--- src/rtl/axi_intr_ctrl_n.sv ---
// AXI4-Lite interrupt controller: N_SRC synchronised sources with per-source
// edge/level mode and polarity, aggregated onto a single irq line.
module axi_intr_ctrl_n #(
    parameter int unsigned N_SRC            = 4,
    parameter int unsigned SYNC_STAGES      = 2,
    parameter logic        IRQ_ACTIVE_STATE = 1'b1,
    parameter int unsigned IRQ_SENSITIVITY  = 0,
    parameter int unsigned ADDR_W           = 5
) (
    input  logic              ACLK,
    input  logic              ARESET,
    input  logic [N_SRC-1:0]  intr_src,
    output logic              irq,
    input  logic [ADDR_W-1:0] S_AXI_AWADDR,
    input  logic              S_AXI_AWVALID,
    output logic              S_AXI_AWREADY,
    input  logic [31:0]       S_AXI_WDATA,
    input  logic [3:0]        S_AXI_WSTRB,
    input  logic              S_AXI_WVALID,
    output logic              S_AXI_WREADY,
    output logic [1:0]        S_AXI_BRESP,
    output logic              S_AXI_BVALID,
    input  logic              S_AXI_BREADY,
    input  logic [ADDR_W-1:0] S_AXI_ARADDR,
    input  logic              S_AXI_ARVALID,
    output logic              S_AXI_ARREADY,
    output logic [31:0]       S_AXI_RDATA,
    output logic [1:0]        S_AXI_RRESP,
    output logic              S_AXI_RVALID,
    input  logic              S_AXI_RREADY
);

    localparam int unsigned OFS_W = ADDR_W - 2;

    localparam logic [OFS_W-1:0] OFS_GIE  = OFS_W'(0);
    localparam logic [OFS_W-1:0] OFS_IER  = OFS_W'(1);
    localparam logic [OFS_W-1:0] OFS_RAW  = OFS_W'(2);
    localparam logic [OFS_W-1:0] OFS_ACK  = OFS_W'(3);
    localparam logic [OFS_W-1:0] OFS_PEND = OFS_W'(4);
    localparam logic [OFS_W-1:0] OFS_MODE = OFS_W'(5);
    localparam logic [OFS_W-1:0] OFS_POL  = OFS_W'(6);

    // Register state
    logic             gie;
    logic [N_SRC-1:0] ier;
    logic [N_SRC-1:0] mode;
    logic [N_SRC-1:0] pol;
    logic [N_SRC-1:0] pend;
    logic [N_SRC-1:0] s_d;
    logic [N_SRC-1:0] hist_vld;
    logic             irq_lvl_q;
    logic             irq_q;

    // AXI handshake state
    logic        awready_q;
    logic        bvalid_q;
    logic        arready_q;
    logic        rvalid_q;
    logic [31:0] rdata_q;

    // Combinational next-state
    logic             gie_nx;
    logic [N_SRC-1:0] ier_nx;
    logic [N_SRC-1:0] mode_nx;
    logic [N_SRC-1:0] pol_nx;
    logic [N_SRC-1:0] ack_clr;
    logic [N_SRC-1:0] src_sync;
    logic [N_SRC-1:0] s;
    logic [N_SRC-1:0] edge_evt;
    logic [N_SRC-1:0] pend_set;
    logic [N_SRC-1:0] pend_nx;
    logic [N_SRC-1:0] hist_clr;
    logic             irq_lvl_nx;
    logic             irq_fire;
    logic [31:0]      strb_mask;
    logic [31:0]      wr_bits;
    logic [31:0]      rd_mux;
    logic             wr_en;
    logic             rd_en;
    logic [OFS_W-1:0] wr_ofs;
    logic [OFS_W-1:0] rd_ofs;
    logic             unused_addr_lsb;

    assign unused_addr_lsb = ^{S_AXI_AWADDR[1:0], S_AXI_ARADDR[1:0]};

    // Input synchroniser chain (bypassed when SYNC_STAGES is 0)
    generate
        if (SYNC_STAGES == 0) begin : g_nosync
            assign src_sync = intr_src;
        end else begin : g_sync
            logic [N_SRC-1:0] sync_ff [SYNC_STAGES];

            // Shift raw sources through the synchroniser flops
            always_ff @(posedge ACLK or posedge ARESET) begin
                if (ARESET) begin
                    for (int unsigned k = 0; k < SYNC_STAGES; k++) begin
                        sync_ff[k] <= '0;
                    end
                end else begin
                    sync_ff[0] <= intr_src;
                    for (int unsigned k = 1; k < SYNC_STAGES; k++) begin
                        sync_ff[k] <= sync_ff[k-1];
                    end
                end
            end

            assign src_sync = sync_ff[SYNC_STAGES-1];
        end
    endgenerate

    assign wr_en     = awready_q & S_AXI_AWVALID & S_AXI_WVALID;
    assign rd_en     = arready_q & S_AXI_ARVALID;
    assign wr_ofs    = S_AXI_AWADDR[ADDR_W-1:2];
    assign rd_ofs    = S_AXI_ARADDR[ADDR_W-1:2];
    assign strb_mask = {{8{S_AXI_WSTRB[3]}}, {8{S_AXI_WSTRB[2]}},
                        {8{S_AXI_WSTRB[1]}}, {8{S_AXI_WSTRB[0]}}};
    assign wr_bits   = S_AXI_WDATA & strb_mask;

    // Register write decode with per-byte strobes
    always_comb begin
        gie_nx  = gie;
        ier_nx  = ier;
        mode_nx = mode;
        pol_nx  = pol;
        ack_clr = '0;
        if (wr_en) begin
            case (wr_ofs)
                OFS_GIE:  gie_nx  = S_AXI_WSTRB[0] ? S_AXI_WDATA[0] : gie;
                OFS_IER:  ier_nx  = N_SRC'((32'(ier)  & ~strb_mask) | wr_bits);
                OFS_ACK:  ack_clr = N_SRC'(wr_bits);
                OFS_MODE: mode_nx = N_SRC'((32'(mode) & ~strb_mask) | wr_bits);
                OFS_POL:  pol_nx  = N_SRC'((32'(pol)  & ~strb_mask) | wr_bits);
                default:  ;
            endcase
        end
    end

    // Source conditioning, edge detection and pending update (set beats ack)
    always_comb begin
        s          = src_sync ^ pol;
        edge_evt   = s & ~s_d & hist_vld;
        pend_set   = ier & ((mode & edge_evt) | (~mode & s));
        pend_nx    = (pend & ~ack_clr) | pend_set;
        hist_clr   = (mode_nx ^ mode) | (pol_nx ^ pol);
        irq_lvl_nx = gie & (|(pend & ier));
        irq_fire   = (IRQ_SENSITIVITY == 0) ? irq_lvl_nx : (irq_lvl_nx & ~irq_lvl_q);
    end

    // Read data mux; unused bits and unmapped offsets read as zero
    always_comb begin
        rd_mux = '0;
        case (rd_ofs)
            OFS_GIE:  rd_mux = 32'(gie);
            OFS_IER:  rd_mux = 32'(ier);
            OFS_RAW:  rd_mux = 32'(s);
            OFS_PEND: rd_mux = 32'(pend);
            OFS_MODE: rd_mux = 32'(mode);
            OFS_POL:  rd_mux = 32'(pol);
            default:  rd_mux = '0;
        endcase
    end

    // Control/status registers, edge history and irq generation
    always_ff @(posedge ACLK or posedge ARESET) begin
        if (ARESET) begin
            gie       <= 1'b0;
            ier       <= '0;
            mode      <= '0;
            pol       <= '0;
            pend      <= '0;
            s_d       <= '0;
            hist_vld  <= '0;
            irq_lvl_q <= 1'b0;
            irq_q     <= ~IRQ_ACTIVE_STATE;
        end else begin
            gie       <= gie_nx;
            ier       <= ier_nx;
            mode      <= mode_nx;
            pol       <= pol_nx;
            pend      <= pend_nx;
            s_d       <= s & ~hist_clr;
            hist_vld  <= ~hist_clr;
            irq_lvl_q <= irq_lvl_nx;
            irq_q     <= irq_fire ? IRQ_ACTIVE_STATE : ~IRQ_ACTIVE_STATE;
        end
    end

    // Write channel: accept AW+W together, hold response until BREADY
    always_ff @(posedge ACLK or posedge ARESET) begin
        if (ARESET) begin
            awready_q <= 1'b0;
            bvalid_q  <= 1'b0;
        end else begin
            awready_q <= ~awready_q & S_AXI_AWVALID & S_AXI_WVALID & ~bvalid_q;
            if (wr_en) begin
                bvalid_q <= 1'b1;
            end else if (S_AXI_BREADY) begin
                bvalid_q <= 1'b0;
            end
        end
    end

    // Read channel: one-cycle latency, data held until RREADY
    always_ff @(posedge ACLK or posedge ARESET) begin
        if (ARESET) begin
            arready_q <= 1'b0;
            rvalid_q  <= 1'b0;
            rdata_q   <= '0;
        end else begin
            arready_q <= ~arready_q & S_AXI_ARVALID & ~rvalid_q;
            if (rd_en) begin
                rvalid_q <= 1'b1;
                rdata_q  <= rd_mux;
            end else if (S_AXI_RREADY) begin
                rvalid_q <= 1'b0;
            end
        end
    end

    assign irq           = irq_q;
    assign S_AXI_AWREADY = awready_q;
    assign S_AXI_WREADY  = awready_q;
    assign S_AXI_BRESP   = 2'b00;
    assign S_AXI_BVALID  = bvalid_q;
    assign S_AXI_ARREADY = arready_q;
    assign S_AXI_RDATA   = rdata_q;
    assign S_AXI_RRESP   = 2'b00;
    assign S_AXI_RVALID  = rvalid_q;

endmodule

--- config.mk ---
export PLATFORM = asap7
export DESIGN_NAME = axi_intr_ctrl_n
export DESIGN_NICKNAME = d
export VERILOG_FILES = /design/src/rtl/axi_intr_ctrl_n.sv
export SDC_FILE = /design/constraint.sdc
export NUM_CORES = 1
export LEC_CHECK = 0
export BUFFER_PORTS_ARGS = -buffer_cell BUFx4_ASAP7_75t_R
export CAP_MARGIN = 20
export CORE_ASPECT_RATIO = 0.7
export CORE_UTILIZATION = 52
export CORNER = TC
export CTS_BUF_LIST = BUFx8_ASAP7_75t_R
export DETAILED_ROUTE_END_ITERATION = 10
export PLACE_DENSITY_LB_ADDON = 0.1
export REMOVE_ABC_BUFFERS = 1
export SYNTH_ARGS = -nofsm -noshare
export SYNTH_HDL_FRONTEND = slang
export SYNTH_SLANG_ARGS = --single-unit
--- constraint.sdc ---
# times in ps, capacitances in fF
create_clock -name ACLK -period 230 [get_ports ACLK]
set_input_delay 57.5 -clock ACLK [delete_from_list [all_inputs] [get_ports ACLK]]
set_output_delay 57.5 -clock ACLK [all_outputs]
set_load 10 [all_outputs]
==> impl_metrics.py, run 1 <==
metrics = {
    "clock_network": {
        "cts_tree": "done",
        "clock-sinks": 42,
        "clockBufferDepth": 2,
        "cts_htree_levels": 2,
        "path_clk_slew_ps": 18,
        "clk_latency_ps": 49,
        "root_buffer": "BUFx8",
        "cts_made_buffers": 5,
    },
    "synthesis": {
        "synth_area_leaders": "DFFASRHQNx1 46%, BUFx2 8.0%, INVx1 5.6%, AOI221x1 4.7%, OA21x2 3.8%",
        "synth_top_area_share_pct": 46.2,
        "synthesis.area_um2": 34.5,
        "synth_cells": 245,
        "syn-mean-instance-area_um2": 0.141,
        "synth-warning-count": 1,
        "synth.distinct_cells": 31,
        "synth.most_common_cell": "INVx1",
        "synth_flop_cell": "DFFASRHQNx1",
        "ys_async_sr_fraction_pct": 100,
        "synth_largest_area_cell": "DFFASRHQNx1",
        "synth_common_cells": "44 x INVx1, 42 x DFFASRHQNx1, 38 x BUFx2, 14 x AND3x1",
        "synth-seq-cells": 42,
        "seq_area_frac_synth_pct": 46.2,
    },
    "timing": {
        "fin_crit_sh_pct": 99.0,
        "tightest_slew_ps": 71.7,
        "maxSlewHeadroom_pct": 77.6,
        "setup_viol": 0,
        "hold_violations": 0,
        "rsz0062_at_grt": "yes",
        "worst_clock_skew_ps": 2.32,
        "max_freq_ghz": 4.39,
        "fin_crit_ps": 228,
        "drv_slew": 0,
        "setup_slack_ps": 2.33,
    },
    "worst_setup_path": {
        "cp-end-kind": "output port",
        "worst-r2r-setup-slack_ps": 3,
        "r2r_cells": 5,
        "slowest_stage": "DFFASRHQNx1",
        "crit_path_frequent_cell": "BUFx6f",
        "cp_max_fo": 3,
        "worst_r2r_endpoint": "hist_vld[2]$_DFF_PP0_",
        "critical_path_arrival_ps": 170,
        "worstSetupPathType": "register to output port",
        "crit_path_max_incr_delay_ps": 65,
        "crit_chain": "INVx2 > BUFx6f > BUFx6f",
        "cp.required_ps": 173,
        "r2r_start": "S_AXI_AWREADY$_DFF_PP0_",
        "critPathLaunchType": "register",
    },
    "drt": {
        "drt-wirelength-per-cell_um": 1.81,
        "m2_length_um": 263,
        "ant_nets": 0,
        "vias_per_cell": 6.45,
        "wl_m3_um": 305,
        "vias": 2456,
        "wl_m4_um": 85,
        "drt_iter0_drc": 64,
        "routed_wl_um": 689,
        "drc": 0,
        "firstDrtPassIters": 4,
    },
    "die": {
        "core_region_area_um2": 62.6,
        "ios": 99,
        "die_w_um": 11.7,
        "die_y_um": 8.81,
        "start_util_pct": 55.1,
        "rows": 24,
        "dieArea_um2": 103,
    },
    "finish": {
        "seq_area_um2": 15.9,
        "finalNonFillerCells": 381,
        "multi_input_area_um2": 13.9,
        "nFillCells": 350,
        "finalNetCount": 389,
        "syn_to_final_growth_pct": 23.0,
        "antennaDiodeCount": 0,
        "post_route_cells_drive_above_1_share_pct": 27.3,
    },
    "grt": {
        "grt-ovfl-total": 0,
        "grt.total_usage_pct": 8.54,
        "first_global_vias": 2288,
        "grt_pass1_wl_um": 1100,
        "grt_max_degree": 43,
    },
    "placed_design": {
        "port_buffers": 31,
        "dpl_worst_slack_ps": -22.3,
        "gp_congestion": 0.511,
        "dp.cells": 368,
        "hpwl_um": 502,
    },
    "power_and_ir_drop": {
        "power_density_nw_per_um2": 14000,
        "vdd_drop_max_mv": 5.97,
        "p_leak_nw": 27.9,
    },
    "worst_hold_path": {
        "holdPathStages": 1,
        "hold_path_class": "input pin to register",
        "hold_end": "g_sync.sync_ff[4]$_DFF_PP0_",
        "worstHoldStart": "intr_src[0]",
    },
    "status": {
        "status": "completed",
    },
    "job": {
        "cap_violations": 0,
    },
}
==> worst max path at each step <==
stage	from	end	slack (ps)	cells after the start
2_1_floorplan	S_AXI_AWREADY$_DFF_PP0_	hist_vld[0]$_DFF_PP0_	-45	4
3_3_place_gp	S_AXI_WVALID	hist_vld[0]$_DFF_PP0_	-18	5
3_5_place_dp	S_AXI_WVALID	hist_vld[3]$_DFF_PP0_	-22	5
4_1_cts	S_AXI_AWREADY$_DFF_PP0_	S_AXI_WREADY	0.8	3
5_1_grt	S_AXI_AWREADY$_DFF_PP0_	S_AXI_AWREADY	-3	3
6_report	S_AXI_AWREADY$_DFF_PP0_	S_AXI_AWREADY	2	3
==> cell usage in the layout (no fill, tap or decap), types with 6 or more instances in the layout <==
master | Yosys | final
AND3x1 | 14 | 14
AOI221x1 | 8 | 8
TIELOx1 | 1 | 32
BUFx4 | 0 | 27
AO21x1 | 13 | 13
TIEHIx1 | 1 | 42
OR4x1 | 6 | 6
OR3x1 | 11 | 11
BUFx3 | 0 | 13
NAND2x1 | 9 | 9
INVx1 | 44 | 44
OA21x2 | 13 | 13
DFFASRHQNx1 | 42 | 42
==> where the power goes <==
part           total, mW  internal [mW]  switching, mW
logic              0.203         0.0718          0.132
registers          0.228          0.208         0.0196
clock network      0.161         0.0802         0.0809
==> through the flow <==
step / hold slack (ps) / utilization [%] / setup TNS (ps) / instance area [µm²] / power (mW)
after floorplan: 46.6 / - / -694 / 34.6 / 0.380
after global placement: 46.7 / 64.3 / -237 / 40.3 / 0.429
after detailed placement: 47.3 / 64.3 / -300 / 40.3 / 0.431
after CTS: 15.0 / 67.4 / 0 / 42.2 / 0.592
after global routing: 13.7 / 67.7 / -13.2 / 42.4 / 0.610
final: 15.4 / 67.7 / 0 / 42.4 / 0.592
==> cell type report <==
class	count	share of cell area (%)
clock buffers	5	2.06
clock inverters	3	0.584
repair buffers	46	11.1
multi-input cells	116	32.8
well taps	48	3.30
inverters	47	4.95
tie cells	74	7.63
flip-flops and latches	42	37.5
==> cells by family (layout without fill, tap and decap cells) <==
family,count (synthesis),in the layout,share of synthesized area [%]
and+or+nand+nor,56,58,16.1
xor gates and xnor gates,4,4,1.86
AOI/OAI and AO/OA,54,54,20.6
DFF,42,42,46.2
buffers and inverters,87,101,15.0
other,2,74,0.254
==> worst max-delay path, delay by kind of cell (launching register included) <==
kind                   cells  cell delay (ps)
flip-flops                 1               65
buffers and inverters      3               55
==> per-layer routing <==
layer | global-route usage [%] | vias to the layer above | share of wire (%)
M1 | - | 901 | -
M2 | 20.3 | 1340 | 38
M3 | 15.2 | 180 | 44
M4 | 3.35 | 35 | 12
M5 | 3.38 | 0 | 4.8
M6 | 0 | 0 | 0
M7 | 0 | - | 0
==> timing repair <==
item	CTS	global route
hold buffers	0	0
pin swaps	0	6
setup buffers	2	1
gates cloned	2	0
resized for setup	7	3
endpoints found under the setup margin	3	11
hold endpoints to repair	0	0
Note: power is estimated with default switching activity, not from simulation.
==> run 2, diff against run 1 <==
--- a/config.mk
+++ b/config.mk
@@ -8,7 +8,7 @@
 export BUFFER_PORTS_ARGS = -buffer_cell BUFx4_ASAP7_75t_R
 export CAP_MARGIN = 20
 export CORE_ASPECT_RATIO = 0.7
-export CORE_UTILIZATION = 52
+export CORE_UTILIZATION = 45
 export CORNER = TC
 export CTS_BUF_LIST = BUFx8_ASAP7_75t_R
 export DETAILED_ROUTE_END_ITERATION = 10
==> impl_metrics.py, run 2 (synthesis gave the netlist of run 1 again) <==
metrics = {
    "timing": {
        "worst_clock_skew_ps": 2.55,
        "maxSlewHeadroom_pct": 76.4,
        "tns_ps": -18.6,
        "holdWs_ps": 15.4,
        "fin_crit_ps": 234,
        "tightest_slew_ps": 75.4,
        "fin_crit_sh_pct": 102,
        "max_freq_ghz": 4.26,
        "rsz0062_at_grt": "yes",
        "setup_slack_ps": -4.49,
        "hold_violations": 0,
        "setup_viol": 6,
        "drv_slew": 0,
    },
    "placed_design": {
        "gp_congestion": 0.539,
        "place_area_um2": 40.4,
        "port_buffers": 31,
        "hpwl_um": 514,
    },
    "finish": {
        "antennaDiodeCount": 0,
        "multi_input_area_um2": 13.9,
        "post-route-util_pct": 58.4,
        "seq_area_um2": 15.9,
        "syn_to_final_growth_pct": 23.8,
        "post_route_cells_drive_above_1_share_pct": 27.1,
        "final_common_cell": "INVx1",
        "mostFrequentLayoutCells": "43 x INVx1, 42 x DFFASRHQNx1, 42 x TIEHIx1, 32 x TIELOx1, 28 x BUFx4",
        "finalNetCount": 388,
        "design_area_um2": 42.7,
        "nFillCells": 418,
    },
    "die": {
        "die_w_um": 12.5,
        "core_region_area_um2": 73.2,
        "ios": 99,
        "start_util_pct": 47.2,
        "rows": 26,
        "die_y_um": 9.33,
        "dieArea_um2": 116,
    },
    "grt": {
        "grt_pass1_wl_um": 1120,
        "grt-ovfl-total": 0,
        "grt.total_usage_pct": 7.70,
        "grt_max_degree": 43,
        "first_global_vias": 2268,
    },
    "clock_network": {
        "cts_made_buffers": 5,
        "cts_hold_buf": 0,
        "path_clk_slew_ps": 18,
        "root_buffer": "BUFx8",
        "clockBufferDepth": 2,
        "cts_htree_levels": 2,
        "clock-sinks": 42,
        "cts_tree": "done",
        "clk_latency_ps": 49,
    },
    "power_and_ir_drop": {
        "vdd_drop_max_mv": 6.93,
        "p_leak_nw": 28.3,
        "power_frac_seq_pct": 38.3,
        "power_switching_mw": 0.234,
        "swShare_pct": 39.3,
        "total_power_mw": 0.596,
        "clkPwrFrac_pct": 27.2,
        "intPower_mw": 0.362,
        "power_density_nw_per_um2": 13900,
        "combPwrFrac_pct": 34.5,
    },
    "worst_setup_path": {
        "cp.required_ps": 173,
        "critical_path_arrival_ps": 177,
        "worstSetupPathType": "register to output port",
        "cp-end-kind": "output port",
        "cp_max_fo": 3,
        "critPathLaunchType": "register",
    },
    "drt": {
        "drt-wirelength-per-cell_um": 1.85,
        "drt_iter0_drc": 85,
        "firstDrtPassIters": 3,
        "vias": 2461,
        "routed_wl_um": 709,
        "vias_per_cell": 6.41,
        "ant_nets": 0,
        "drc": 0,
    },
    "job": {
        "cap_violations": 0,
    },
    "status": {
        "status": "finished with violations",
        "violations": "setup timing",
    },
    "worst_hold_path": {
        "hold_path_class": "input pin to register",
    },
}
==> run 2: worst max-delay path, cell delays in order (launching register included) <==
cell and delay [ps]:
DFFASRHQNx1 70, INVx2 16, BUFx6f 21, BUFx12f 19
==> run 2: power by group through the flow <==
stage / Clock [mW] / Combinational [mW] / Sequential [mW]
after global placement: 0 / 0.198 / 0.232
after detailed placement: 0 / 0.199 / 0.233
after CTS: 0.162 / 0.202 / 0.229
final: 0.162 / 0.205 / 0.228
after floorplan: 0 / 0.149 / 0.231
after global routing: 0.167 / 0.213 / 0.230
==> run 2: metal layers <==
layer	global-route usage, %	wire (µm)	vias to the layer above
M3	13.1	308	159
M5	2.38	29	0
M2	19.5	278	1369
M6	0	0	0
M7	0	0	-
M4	3.18	93	34
M1	-	-	899
==> run 2: area by class of cell <==
type	count	area share, %
tie	74	7.58
clock buffer	5	2.05
multi-input combinational	116	32.6
timing repair buffer	45	11.5
clock inverter	3	0.580
inverter	47	4.95
sequential	42	37.3
tap	52	3.55
==> run 2: worst paths after layout <==
check | slack, ps | startpoint | cells past startpoint | to
worst max-delay path | -4 | S_AXI_AWREADY$_DFF_PP0_ | 3 | S_AXI_WREADY
min in group asynchronous | 41 | ARESET | 3 | g_sync.sync_ff[4]$_DFF_PP0_
max in group asynchronous | 159 | ARESET | 3 | s_d[1]$_DFF_PP0_
worst min register to register | 46 | g_sync.sync_ff[6]$_DFF_PP0_ | 1 | src_sync[2]$_DFF_PP0_
worst min-delay path | 15 | intr_src[0] | 1 | g_sync.sync_ff[4]$_DFF_PP0_
worst max register to register | -3 | S_AXI_AWREADY$_DFF_PP0_ | 5 | hist_vld[0]$_DFF_PP0_
==> run 2: what timing repair did <==
| item | CTS | global route |
|---|---|---|
| setup buffers | 1 | 1 |
| resized for setup | 7 | 4 |
| endpoints found under the setup margin | 3 | 12 |
| pin swaps | 0 | 6 |
| gates cloned | 2 | 0 |
==> run 2: stage by stage <==
step	setup slack, ps	instances
finish	-4.49	384
CTS	-4.46	383
detailed placement	-20.8	372
floorplan	-44.8	277
global route	-10.8	384
global placement	-19.7	372
